File: config.mk
export PLATFORM = asap7
export DESIGN_NAME = inst_mem_arbiter
export DESIGN_NICKNAME = d
export VERILOG_FILES = /design/src/rtl/inst_mem_pkg.sv /design/src/rtl/inst_rr_arb2.sv /design/src/rtl/inst_mem_arbiter.sv
export SDC_FILE = /design/constraint.sdc
export NUM_CORES = 1
export LEC_CHECK = 0
export ABC_AREA = 1
export BUFFER_PORTS_ARGS = -buffer_cell BUFx2_ASAP7_75t_R
export CORE_ASPECT_RATIO = 1.4
export CORE_MARGIN = 1
export CORE_UTILIZATION = 46
export CORNER = TC
export CTS_BUF_LIST = BUFx16f_ASAP7_75t_R
export CTS_CLUSTER_DIAMETER = 10
export DETAILED_ROUTE_END_ITERATION = 8
export PLACE_DENSITY_LB_ADDON = 0.25
export SLEW_MARGIN = 40
export SYNTH_ARGS = -nofsm -noshare
export SYNTH_HDL_FRONTEND = slang
export SYNTH_HIERARCHICAL = 1
export SYNTH_MINIMUM_KEEP_SIZE = 0
export SYNTH_SLANG_ARGS = --single-unit
File: constraint.sdc
# times in ps, capacitances in fF
create_clock -name BRAM_clk -period 320 [get_ports BRAM_clk]
set_input_delay 16 -clock BRAM_clk [delete_from_list [all_inputs] [get_ports BRAM_clk]]
set_output_delay 16 -clock BRAM_clk [all_outputs]
set_load 3 [all_outputs]
File: src/rtl/inst_mem_pkg.sv
// Shared definitions for the instruction-memory arbiter: FSM encoding, default sizes, requester ids.
// No logic, so there is no latency.
// No backpressure; this file holds types and constants only.
package inst_mem_pkg;

  localparam int AW_DEF    = 10;  // 1024-word instruction memory
  localparam int DW_DEF    = 32;  // instruction word width
  localparam int BURST_DEF = 4;   // words per fetch burst

  typedef enum logic [2:0] {
    S_IDLE  = 3'd0,
    S_FETCH = 3'd1,
    S_DRAIN = 3'd2,
    S_LDWR  = 3'd3,
    S_LDRD  = 3'd4
  } state_t;

  localparam logic REQ_FETCH = 1'b0;
  localparam logic REQ_LD    = 1'b1;

endpackage

File: src/rtl/inst_rr_arb2.sv
// Two-way arbiter between the fetch unit and the host loader; optional macro INST_ARB_RR_EN.
// Grants are combinational from the qualified requests; the pointer updates on the granting edge.
// No backpressure: a losing requester simply keeps its request up until it is granted.
module inst_rr_arb2
  import inst_mem_pkg::*;
(
  input  logic i_clk,
  input  logic i_rst_n,
  input  logic i_req_f,
  input  logic i_req_l,
  output logic o_gnt_f,
  output logic o_gnt_l
);

`ifdef INST_ARB_RR_EN
  logic r_last;    // requester served most recently
  logic w_l_wins;

  // On a tie the requester that was not served last takes the port
  always_comb begin
    w_l_wins = 1'b0;
    if (i_req_l && !i_req_f) begin
      w_l_wins = 1'b1;
    end else if (i_req_l && i_req_f) begin
      w_l_wins = (r_last == REQ_FETCH);
    end
    o_gnt_l = w_l_wins;
    o_gnt_f = i_req_f && !w_l_wins;
  end

  // Pointer follows every grant; the reset value lets fetch win the first tie
  always_ff @(posedge i_clk or negedge i_rst_n) begin
    if (!i_rst_n) begin
      r_last <= REQ_LD;
    end else if (o_gnt_f) begin
      r_last <= REQ_FETCH;
    end else if (o_gnt_l) begin
      r_last <= REQ_LD;
    end
  end
`else
  // Clock and reset only feed the round-robin pointer, absent in this build
  logic w_unused;
  assign w_unused = i_clk ^ i_rst_n;

  // Fixed priority: the loader always wins, fetch takes the port only when the loader is quiet
  always_comb begin
    o_gnt_l = i_req_l;
    o_gnt_f = i_req_f && !i_req_l;
  end
`endif

endmodule

File: src/rtl/inst_mem_arbiter.sv
// Shares one single-port sync-read instruction memory between the host loader and the fetch unit; tie policy set by INST_ARB_RR_EN.
// Latency: f_req->f_gnt 1 cycle, f_gnt->first f_valid 2 cycles; loader ld_ack one cycle after its memory access.
// No fetch backpressure; requests are held by the requester until f_gnt/ld_ack, and a burst is never interrupted.
module inst_mem_arbiter
  import inst_mem_pkg::*;
#(
  parameter int AW    = AW_DEF,
  parameter int DW    = DW_DEF,
  parameter int BURST = BURST_DEF
) (
  input  logic          BRAM_clk,
  input  logic          BRAM_rst,
  input  logic          ld_req,
  input  logic          ld_we,
  input  logic [AW-1:0] ld_addr,
  input  logic [DW-1:0] ld_wdata,
  output logic          ld_ack,
  output logic [DW-1:0] ld_rdata,
  input  logic          f_req,
  input  logic [AW-1:0] f_addr,
  output logic          f_gnt,
  output logic          f_valid,
  output logic [DW-1:0] f_data,
  output logic          f_last,
  output logic          mem_en,
  output logic          mem_we,
  output logic [AW-1:0] mem_addr,
  output logic [DW-1:0] mem_wdata,
  input  logic [DW-1:0] mem_rdata
);

  localparam int CW = $clog2(BURST);

  state_t        r_state;
  state_t        w_next;
  logic [AW-1:0] r_base;
  logic [CW-1:0] r_cnt;
  logic          r_f_gnt;
  logic          r_ld_ack;
  logic          r_rd_ack;
  logic          r_rd_pend;
  logic          r_rd_last;
  logic          r_f_valid;
  logic          r_f_last;
  logic [DW-1:0] r_f_data;
  logic          w_idle;
  logic          w_ld_req;
  logic          w_gnt_f;
  logic          w_gnt_l;
  logic          w_cnt_end;

  assign w_idle    = (r_state == S_IDLE);
  // The loader is ignored in its own ack cycle so a request still up there is not served twice
  assign w_ld_req  = ld_req && !r_ld_ack;
  assign w_cnt_end = (r_cnt == CW'(BURST - 1));

  inst_rr_arb2 u_arb (
    .i_clk   (BRAM_clk),
    .i_rst_n (BRAM_rst),
    .i_req_f (w_idle && f_req),
    .i_req_l (w_idle && w_ld_req),
    .o_gnt_f (w_gnt_f),
    .o_gnt_l (w_gnt_l)
  );

  // State register
  always_ff @(posedge BRAM_clk or negedge BRAM_rst) begin
    if (!BRAM_rst) begin
      r_state <= S_IDLE;
    end else begin
      r_state <= w_next;
    end
  end

  // Next state and the memory port; the port is idle (all zero) outside access states
  always_comb begin
    w_next    = r_state;
    mem_en    = 1'b0;
    mem_we    = 1'b0;
    mem_addr  = '0;
    mem_wdata = '0;
    case (r_state)
      S_IDLE: begin
        if (w_gnt_f) begin
          w_next = S_FETCH;
        end else if (w_gnt_l) begin
          w_next = ld_we ? S_LDWR : S_LDRD;
        end
      end
      S_FETCH: begin
        mem_en   = 1'b1;
        mem_addr = r_base + AW'(r_cnt);   // wraps modulo 2^AW
        if (w_cnt_end) begin
          w_next = S_DRAIN;
        end
      end
      S_DRAIN: begin
        w_next = S_IDLE;
      end
      S_LDWR: begin
        mem_en    = 1'b1;
        mem_we    = 1'b1;
        mem_addr  = ld_addr;
        mem_wdata = ld_wdata;
        w_next    = S_IDLE;
      end
      S_LDRD: begin
        mem_en   = 1'b1;
        mem_addr = ld_addr;
        w_next   = S_IDLE;
      end
      default: begin
        w_next = S_IDLE;
      end
    endcase
  end

  // Burst base/counter plus the grant and ack pulses
  always_ff @(posedge BRAM_clk or negedge BRAM_rst) begin
    if (!BRAM_rst) begin
      r_base   <= '0;
      r_cnt    <= '0;
      r_f_gnt  <= 1'b0;
      r_ld_ack <= 1'b0;
      r_rd_ack <= 1'b0;
    end else begin
      r_f_gnt <= w_gnt_f;
      if (w_gnt_f) begin
        r_base <= f_addr;
        r_cnt  <= '0;
      end else if (r_state == S_FETCH) begin
        r_cnt <= r_cnt + 1'b1;
      end
      r_ld_ack <= (r_state == S_LDWR) || (r_state == S_LDRD);
      r_rd_ack <= (r_state == S_LDRD);
    end
  end

  // Fetch return path: one stage to meet the synchronous read data, then the output register
  always_ff @(posedge BRAM_clk or negedge BRAM_rst) begin
    if (!BRAM_rst) begin
      r_rd_pend <= 1'b0;
      r_rd_last <= 1'b0;
      r_f_valid <= 1'b0;
      r_f_last  <= 1'b0;
      r_f_data  <= '0;
    end else begin
      r_rd_pend <= (r_state == S_FETCH);
      r_rd_last <= (r_state == S_FETCH) && w_cnt_end;
      r_f_valid <= r_rd_pend;
      r_f_last  <= r_rd_last;
      r_f_data  <= r_rd_pend ? mem_rdata : '0;
    end
  end

  assign f_gnt   = r_f_gnt;
  assign f_valid = r_f_valid;
  assign f_last  = r_f_last;
  assign f_data  = r_f_data;
  assign ld_ack  = r_ld_ack;
  // Loader read data arrives in the ack cycle and is passed through only while ld_ack is high
  assign ld_rdata = r_rd_ack ? mem_rdata : '0;

endmodule

==> qor.yml, run 1 <==
leakage_nw: 51.5
htreeDepth: 2
period_share_pct: 104
gp_congestion: 0.572
worstMarginPinSlew_ps: 165
violations: "negative setup slack"
clock-root-buffer: "BUFx16f"
crit_path_max_fanout: 6
crit_type: "register to output pin"
clock_skew_ps: 2.08
drc_errors: 0
cts.sinks: 54
drv_slew: 0
crit_arrival_ps: 316
register_area_um2: 20.5
n_fill_cell: 542
post-place-ws_ps: 13.6
overflow: 0
cts_made_buffers: 5
synth.yosys.seq_area_share_pct: 47.5
portBuffers: 200
post-route-min-period_ps: 332
syn_avg_cell_area_um2: 0.128
fin_hold_ws_ps: 2.95
layout-drive-gt1-share_pct: 45.4
dr.pass1.iters: 4
drt.antenna.violating_nets: 0
worst_slack_ps: -11.5
irDropWorstVdd_mv: 5.38
dpl_cell_area_um2: 61.7
crit_path_cell_trace: "NOR2x1 -> INVx1 -> FAx1 -> NAND3x1 -> BUFx3 -> OAI21x1 -> NAND2x1 -> OAI21x1 -> BUFx3"
grt_max_degree: 55
via_per_inst: 5.34
synth.ff_latch_count: 54
io_pins: 201
hold_path.startpoint: "ld_we"
grtUsageTotal_pct: 9.71
fin_cells: 719
end_kind: "output pin"
synth_area_um2: 43.1
cap_viol_max_count: 0
grt_first_pass_wirelength_um: 1690
hp-class: "input port to register"
ys.warnings.count: 33
cpPeakStageDelay_ps: 61
fin_nets: 724
setup_viol: 5
worst_ep_required_time_ps: 304
cts_tree: "built"
die_x_um: 10.2
power.density_nw_per_um2: 16300
cpMaxStageDelayCell: "DFFASRHQNx1"
drt_iter0_drc: 54
cts_buffer_depth: 2
coreArea_um2: 92.5
placedCellCount: 664
die_area_um2: 137
start_kind: "register"
num_rows: 42
fin_area_um2: 67.2
num_vias: 3843
max_freq_mhz: 3020
post_drt_wl_per_cell_um: 1.53
die_h_um: 13.5
hpwl_um: 869
clkLatencyLatePin_ps: 41
final_hold_viol_count: 0
grt_pass1_vias: 3901
syn_to_final_growth_pct: 55.9
setup-tns-final_ps: -42.4
utilization_pct: 72.7
clkTransAtPathRegs_ps: 13
netlist_instances: 337
rsz0062_at_grt: "yes"
total_power_mw: 1.09
n_antenna_cell: 0
multiInputGateArea_um2: 17.4
slew_headroom_pct: 48.4
yosysUniqueCellTypes: 28
r2r-start: "r_state[0]$_DFFE_PN0P_"
start_util_pct: 46.6
finalWirelength_um: 1100
critPathLaunch: "r_base[0]$_DFFE_PN0P_"
run_status: "finished, violations left"
-- per-layer routing --
layer | wire length [um] | up-vias | global-route usage, % | part of all wire [%]
M4 | 129 | 142 | 4.33 | 12
M2 | 301 | 1903 | 16.7 | 27
M5 | 114 | 0 | 5.87 | 10
M3 | 551 | 272 | 20.6 | 50
M1 | - | 1526 | - | -
M6 | 0 | 0 | 0 | 0
M7 | 0 | - | 0 | 0
-- critical path: cells and delay by family (launching register included) --
kind | cells | cell delay [ps]
fa+ha+maj | 1 | 37
flops | 1 | 61
compound gates | 2 | 24
buf+inv | 3 | 71
simple gates | 3 | 78
-- cell usage in the layout (no fill, tap or decap), drive strengths merged --
master,Yosys,final
FA,1,1
XNOR2,3,3
OR2,1,1
AO22,5,5
OR3,2,2
XOR2,1,1
AND2,1,1
OAI22,1,1
INV,83,86
NAND3,1,1
OR4,1,1
NOR2,88,88
DFFASRHQN,54,54
BUF,18,260
AO21,13,13
TIEHI,1,54
NOR3,1,1
AND3,35,35
NAND2,13,13
OAI21,9,9
OA21,4,4
AOI21,1,1
-- final cells by class --
| type | count | share of cell area, % |
|---|---|---|
| repair buffers | 255 | 28.2 |
| multi-input cells | 181 | 25.8 |
| clock inverters | 3 | 0.390 |
| inverters | 83 | 5.57 |
| clock buffers | 5 | 2.39 |
| flip-flops and latches | 54 | 30.4 |
| tie cells | 54 | 3.51 |
| well taps | 84 | 3.64 |
-- what timing repair did --
item                                    CTS  global route
pin swaps                                 5             5
setup buffers                             1             3
endpoints found under the hold margin    42             2
gates resized for setup                   6             2
hold buffers                             42             1
cloned                                    0             0
endpoints found under the setup margin    6             6
-- registers in the layout, indices dropped and copies added, names as in the netlist --
signal     flops
r_base        10
f_last         1
r_state        3
r_rd_last      1
f_data        32
f_gnt          1
r_rd_ack       1
f_valid        1
r_cnt          2
ld_ack         1
r_rd_pend      1
-- Yosys cell counts --
cell type	number	area share, %
AND2x2	1	0.20
AND3x1	34	6.9
AND3x2	1	0.24
AO21x1	13	2.6
AO22x2	5	1.7
AOI21x1	1	0.27
BUFx12f	1	0.61
BUFx2	17	2.9
DFFASRHQNx1	54	47
FAx1	1	0.47
INVx1	78	7.9
INVx2	2	0.27
INVx3	3	0.51
NAND2x1	12	2.4
NAND2x2	1	0.34
NAND3x1	1	0.37
NOR2x1	85	17
NOR2x2	3	1.0
NOR3x1	1	0.37
OA21x2	4	0.95
OAI21x1	9	2.4
OAI22x1	1	0.34
OR2x2	1	0.20
OR3x1	2	0.41
OR4x1	1	0.24
TIEHIx1	1	0.10
XNOR2x2	3	1.1
XOR2x2	1	0.37
-- power by group --
part	switching (mW)	internal [mW]
registers	0.0475	0.247
clock network	0.0761	0.113
logic	0.355	0.255
-- logic make-up (layout without fill, tap and decap cells) --
family | count (synthesis) | in the layout | synth area share (%)
AND/OR/NAND/NOR | 143 | 143 | 30.0
buffers and inverters | 101 | 346 | 12.2
flip-flops | 54 | 54 | 47.5
AO/OA/AOI/OAI | 33 | 33 | 8.32
XOR/XNOR | 4 | 4 | 1.49
adder cells (fa/ha/maj) | 1 | 1 | 0.473
other | 1 | 54 | 0.101
-- final timing paths --
kind	to	slack (ps)	depth (start not counted)
setup / recovery	mem_addr[9]	-12	9
hold / removal	r_state[2]$_DFFE_PN0P_	3	3
setup reg to reg	r_state[1]$_DFFE_PN0P_	30	8
hold reg to reg	f_last$_DFF_PN0_	45	1
max in group asynchronous	f_data[24]$_DFF_PN0_	267	2
min in group asynchronous	f_data[20]$_DFF_PN0_	12	2
Power figures use the tool's default switching activity.
==> inputs of run 2 (changes only) <==
BUFFER_PORTS_ARGS = -buffer_cell BUFx4_ASAP7_75t_R   (was -buffer_cell BUFx2_ASAP7_75t_R)
==> run 2 against run 1 <==
Largest cell class is now buffers. Critical endpoint is now mem_addr[6]. Highest routed layer unchanged. Non-clock buffer count shrank 40. Maximum frequency is 3.7% higher. Clock skew is 1.0 ps higher. Global-route usage about the same. The flow now finishes without violations. Power is 5.1% higher. Largest power group unchanged. Combinational power up 9.8%.
==> qor.yml, run 2 (synthesis gave the netlist of run 1 again) <==
critPathLaunch: "r_base[0]$_DFFE_PN0P_"
clkLatencyLatePin_ps: 42  # about the same
coreArea_um2: 92.5  # unchanged
crit_arrival_ps: 304  # -12 ps
period_share_pct: 100  # -3.7 points
fin_nets: 684  # -5.5%
drc_errors: 0  # unchanged
htreeDepth: 2  # unchanged
start_util_pct: 46.6  # unchanged
grt_first_pass_wirelength_um: 1690  # about the same
fin_hold_ws_ps: 1.06  # -1.88 ps
rsz0062_at_grt: "yes"
io_pins: 201  # unchanged
gp_congestion: 0.578  # +1.0%
max_freq_mhz: 3130  # +3.7%
layout_common_cells: "193 x BUFx4, 85 x NOR2x1, 79 x INVx1"
fin_cells: 679  # -5.6%
cap_viol_max_count: 0  # unchanged
die_area_um2: 137  # unchanged
finalWirelength_um: 1060  # -3.3%
cts_tree: "built"
slew_headroom_pct: 60.3  # +12 points
cts_made_buffers: 5  # unchanged
drv_slew: 0  # unchanged
largest_register_ff_count: 32  # unchanged
layout-drive-gt1-share_pct: 41.5  # -3.8 points
worst_ep_required_time_ps: 304  # about the same
clock-root-buffer: "BUFx16f"
worst_slack_ps: 0.143  # +11.7 ps
n_fill_cell: 500  # -7.7%
portBuffers: 200  # unchanged
syn_to_final_growth_pct: 62.6
end_kind: "output pin"
grtUsageTotal_pct: 9.68  # -0.031 points
hp-class: "input port to register"
via_per_inst: 5.35  # about the same
cpMaxStageDelayCell: "DFFASRHQNx1"
worstMarginPinSlew_ps: 127  # -38.1 ps
cts_buffer_depth: 2  # unchanged
final_hold_viol_count: 0  # unchanged
post-route-min-period_ps: 320  # -11.7 ps
irDropWorstVdd_mv: 6.98  # +30%
crit_path_cell_trace: "NOR2x1 -> INVx1 -> FAx1 -> BUFx3 -> NAND3x1 -> BUFx3 -> XNOR2x2 -> OAI21x1 -> BUFx6f"
drt.antenna.violating_nets: 0  # unchanged
post-place-ws_ps: 17.4  # +3.82 ps
run_status: "finished clean"
clock_skew_ps: 3.11  # +1.03 ps
overflow: 0  # unchanged
grt_pass1_vias: 3712  # -4.8%
fin_area_um2: 70.1  # +4.3%
power.density_nw_per_um2: 16400  # +0.78%
die_x_um: 10.2  # unchanged
n_antenna_cell: 0  # unchanged
utilization_pct: 75.8  # +3.1 points
grt_max_degree: 55  # unchanged
total_power_mw: 1.15  # +5.1%
crit_path_max_fanout: 4  # -2
cts.sinks: 54  # unchanged
post_drt_wl_per_cell_um: 1.56  # +2.4%
drt_iter0_drc: 47  # -13%
worst_path_most_repeated_cell: "BUFx3"
cpPeakStageDelay_ps: 61  # about the same
num_vias: 3630  # -5.5%
clkTransAtPathRegs_ps: 14  # about the same
num_rows: 42  # unchanged
leakage_nw: 62.8  # +22%
setup-tns-final_ps: 0  # +42.4 ps
placedCellCount: 664  # unchanged
setup_viol: 0  # -5
hold_path.startpoint: "f_addr[9]"
r2r-start: "r_state[0]$_DFFE_PN0P_"
dr.pass1.iters: 3  # -1
die_h_um: 13.5  # unchanged
start_kind: "register"
hpwl_um: 900  # +3.5%
crit_type: "register to output pin"
layout_commonest_cell: "BUFx4"
dpl_cell_area_um2: 67.5  # +9.4%
-- run 2: changes by cell type in the layout (fill, tap and decap cells not counted), sizes merged --
cell | previous run | this run
BUF | 260 | 220
-- run 2: critical path: cells and delay by family (launching register included) --
family          cells  cell delay, ps
flops               1              61
xor+xnor            1              35
compound gates      1              14
buf+inv             4              90
fa+ha+maj           1              19
simple gates        2              41
-- run 2: final timing paths --
path                                          end  slack [ps]  depth (start not counted)
setup / recovery                      mem_addr[6]         0.1                          9
hold / removal              r_base[9]$_DFFE_PN0P_           1                          2
setup reg to reg           r_state[1]$_DFFE_PN0P_          30                          8
hold reg to reg                  f_last$_DFF_PN0_          45                          1
max in group asynchronous     r_rd_last$_DFF_PN0_         273                          2
min in group asynchronous    f_data[16]$_DFF_PN0_          14                          2
-- run 2: where the power goes --
part	switching (mW)	internal, mW	leakage, nW	total, mW
Combinational	0.355	0.315	51.6	0.670
Clock	0.0735	0.111	2.76	0.185
Sequential	0.0476	0.247	8.43	0.295
-- run 2: layer usage --
layer | vias up | track usage (%) | wire (um)
M6 | 0 | 0 | 0
M4 | 132 | 4.67 | 132
M3 | 258 | 20.5 | 530
M1 | 1446 | - | -
M5 | 0 | 5.47 | 105
M2 | 1794 | 16.8 | 293
M7 | - | 0 | 0
-- run 2: what timing repair did --
item | CTS | global route
hold buffers | 0 | 1
setup endpoints to repair | 5 | 6
pin swaps | 4 | 4
setup buffers | 5 | 1
resized for setup | 4 | 7
hold endpoints to repair | 0 | 3
-- run 2: cell type report --
| cell class | count | area (um2) | area share [%] |
|---|---|---|---|
| timing repair buffer | 215 | 21.9 | 31.3 |
| sequential | 54 | 20.5 | 29.2 |
| multi-input combinational | 181 | 17.4 | 24.7 |
| inverter | 83 | 3.75 | 5.34 |
| tap | 84 | 2.45 | 3.49 |
| tie | 54 | 2.36 | 3.37 |
| clock buffer | 5 | 1.60 | 2.29 |
| clock inverter | 3 | 0.204 | 0.291 |
==> inputs of run 3 (changes only) <==
CORE_ASPECT_RATIO = 1.25   (was 1.4)
==> run 3 against run 2 <==
Die area fell by 0.22%. First-iteration DRC count is 110% higher. Combinational power is 1% higher. Worst hold slack better by 1.1 ps. Maximum frequency up 0.96%. Global-route usage rose by 0.23 points. Clock skew down 0.96 ps. Worst setup slack improved by 3.0 ps. Non-clock buffer count grew 1. Count of clock-buffer cells in the layout unchanged. Clock power grew 5%. Design area up 0.46%. Largest power group unchanged.
==> qor.yml, run 3 (synthesis gave the netlist of run 1 again) <==
power.density_nw_per_um2: 16600  # +1.1%
worst_slack_ps: 3.18  # +3.04 ps
fin_hold_ws_ps: 2.13  # +1.06 ps
fin_nets: 685  # +0.15%
clkTransAtPathRegs_ps: 13  # about the same
final_hold_viol_count: 0  # unchanged
pwr-share-clk_pct: 16.6  # +0.5 points
grt_first_pass_wirelength_um: 1740  # +3.1%
dr.pass1.iters: 3  # unchanged
irDropWorstVdd_mv: 6.79  # -2.8%
crit_type: "register to output pin"
cap_viol_max_count: 0  # unchanged
via_per_inst: 5.44  # +1.7%
die_h_um: 12.8  # -4.7%
run_status: "finished clean"
syn_to_final_growth_pct: 63.4
end_kind: "output pin"
layout_commonest_cell: "BUFx4"
worstMarginPinSlew_ps: 139  # +11.4 ps
fin_cells: 674  # -0.74%
layout-drive-gt1-share_pct: 42.4  # +0.94 points
crit_path_cell_trace: "NOR2x1 -> INVx2 -> FAx1 -> BUFx3 -> BUFx6f -> NAND2x2 -> XOR2x2 -> AO22x2 -> BUFx6f"
setup_viol: 0  # unchanged
max_freq_mhz: 3160  # +0.96%
cpPeakStageDelay_ps: 63  # +2 ps
swShare_pct: 41.7  # +0.31 points
intPower_mw: 0.680  # +1.0%
start_kind: "register"
grt-busiest-layer: "M3"
cts_buffer_depth: 2  # unchanged
m3_usage_pct: 20.1  # -0.44 points
cts.sinks: 54  # unchanged
pwr-share-comb_pct: 58.2  # about the same
grtUsagem2_pct: 18.8  # +2.0 points
post-place-ws_ps: 22.4  # +5.07 ps
portBuffers: 200  # unchanged
overflow: 0  # unchanged
leakage_nw: 63.5  # +1.2%
grt_max_degree: 55  # unchanged
die_area_um2: 137  # -0.22%
fin_area_um2: 70.4  # +0.46%
drt.antenna.violating_nets: 0  # unchanged
hpwl_um: 932  # +3.5%
total_power_mw: 1.17  # +1.5%
clock-root-buffer: "BUFx16f"
dpl_cell_area_um2: 67.3  # -0.26%
layout_common_cells: "195 x BUFx4, 85 x NOR2x1, 76 x INVx1"
worst_ep_required_time_ps: 304  # about the same
placedCellCount: 658  # -0.90%
rsz0062_at_grt: "yes"
drv_slew: 0  # unchanged
grtUsageTotal_pct: 9.90  # +0.23 points
switchingPower_mw: 0.487  # +2.3%
finalWirelength_um: 1100  # +3.3%
drt_iter0_drc: 101  # +110%
post-route-min-period_ps: 317  # -3.04 ps
m4_usage_pct: 5.12  # +0.45 points
clock_skew_ps: 2.15  # -0.963 ps
htreeDepth: 2  # unchanged
die_x_um: 10.7  # +4.7%
clkLatencyLatePin_ps: 41  # about the same
cts_made_buffers: 5  # unchanged
n_antenna_cell: 0  # unchanged
largest_register_ff_count: 32  # unchanged
io_pins: 201  # unchanged
slew_headroom_pct: 56.7  # -3.6 points
gp_congestion: 0.590  # +2.0%
period_share_pct: 99.0  # -0.95 points
grt_pass1_vias: 3639  # -2.0%
worst_path_most_repeated_cell: "BUFx6f"
hp-class: "input port to register"
crit_arrival_ps: 301  # -3 ps
num_vias: 3665  # +0.96%
power_frac_seq_pct: 25.1  # -0.5 points
cpMaxStageDelayCell: "DFFASRHQNx1"
cts_tree: "built"
crit_path_max_fanout: 4  # unchanged
start_util_pct: 47.7  # +1.1 points
coreArea_um2: 90.4  # -2.2%
num_rows: 39  # -7.1%
drc_errors: 0  # unchanged
post_drt_wl_per_cell_um: 1.63  # +4.1%
==> run 3: power by group through the flow <==
stage	registers, mW	logic [mW]	clock network (mW)
3_5_place_dp	0.297	0.654	0
2_1_floorplan	0.294	0.449	0
6_report	0.294	0.680	0.194
5_1_grt	0.298	0.709	0.203
3_3_place_gp	0.296	0.647	0
4_1_cts	0.294	0.674	0.197
==> run 3: what timing repair did <==
item,4_1_cts,5_1_grt
gates cloned,0,0
endpoints found under the hold margin,1,2
gates resized for setup,10,7
setup endpoints to repair,5,7
pin swaps,7,4
hold buffers,1,2
setup buffers,4,1
==> run 3: final cells by class <==
| type | instances | area [um2] |
|---|---|---|
| repair buffers | 216 | 22.1 |
| flip-flops and latches | 54 | 20.5 |
| fillers | 456 | 20.0 |
| multi-input cells | 181 | 17.5 |
| inverters | 83 | 3.78 |
| tie cells | 54 | 2.36 |
| well taps | 78 | 2.27 |
| clock buffers | 5 | 1.60 |
| clock inverters | 3 | 0.306 |
==> run 3: metrics by stage <==
stage / setup TNS, ps / util [%]
floorplan: 0 / -
global placement: 0 / 74.5
detailed placement: 0 / 74.5
CTS: 0 / 77.5
global route: -25.5 / 77.9
finish: 0 / 77.9
==> run 3: critical path: cells and delay by family, from the launching register on <==
| kind | cells | cell delay [ps] |
|---|---|---|
| buffers and inverters | 4 | 83 |
| DFF | 1 | 63 |
| xor gates and xnor gates | 1 | 35 |
| and+or+nand+nor | 2 | 30 |
| AOI/OAI and AO/OA | 1 | 23 |
| adders and majority gates | 1 | 23 |
==> run 3: layer usage <==
layer | vias to the layer above | wire length [um]
M1 | 1447 | -
M2 | 1803 | 320
M3 | 290 | 542
M4 | 125 | 139
M5 | 0 | 95
M6 | 0 | 0
M7 | - | 0
==> run 3: path summary, 6_finish.rpt <==
kind                                        startpoint                      to  slack (ps)  cells past startpoint
worst max register to register  r_state[1]$_DFFE_PN0P_  r_state[0]$_DFFE_PN0P_          28                      8
worst min-delay path                         f_addr[0]   r_base[0]$_DFFE_PN0P_           2                      2
worst min register to register     r_rd_last$_DFF_PN0_        f_last$_DFF_PN0_          44                      1
max in group asynchronous                     BRAM_rst    f_data[10]$_DFF_PN0_         270                      2
worst max-delay path              r_cnt[0]$_DFFE_PN0P_             mem_addr[4]           3                      9
min in group asynchronous                     BRAM_rst    f_data[17]$_DFF_PN0_           8                      2
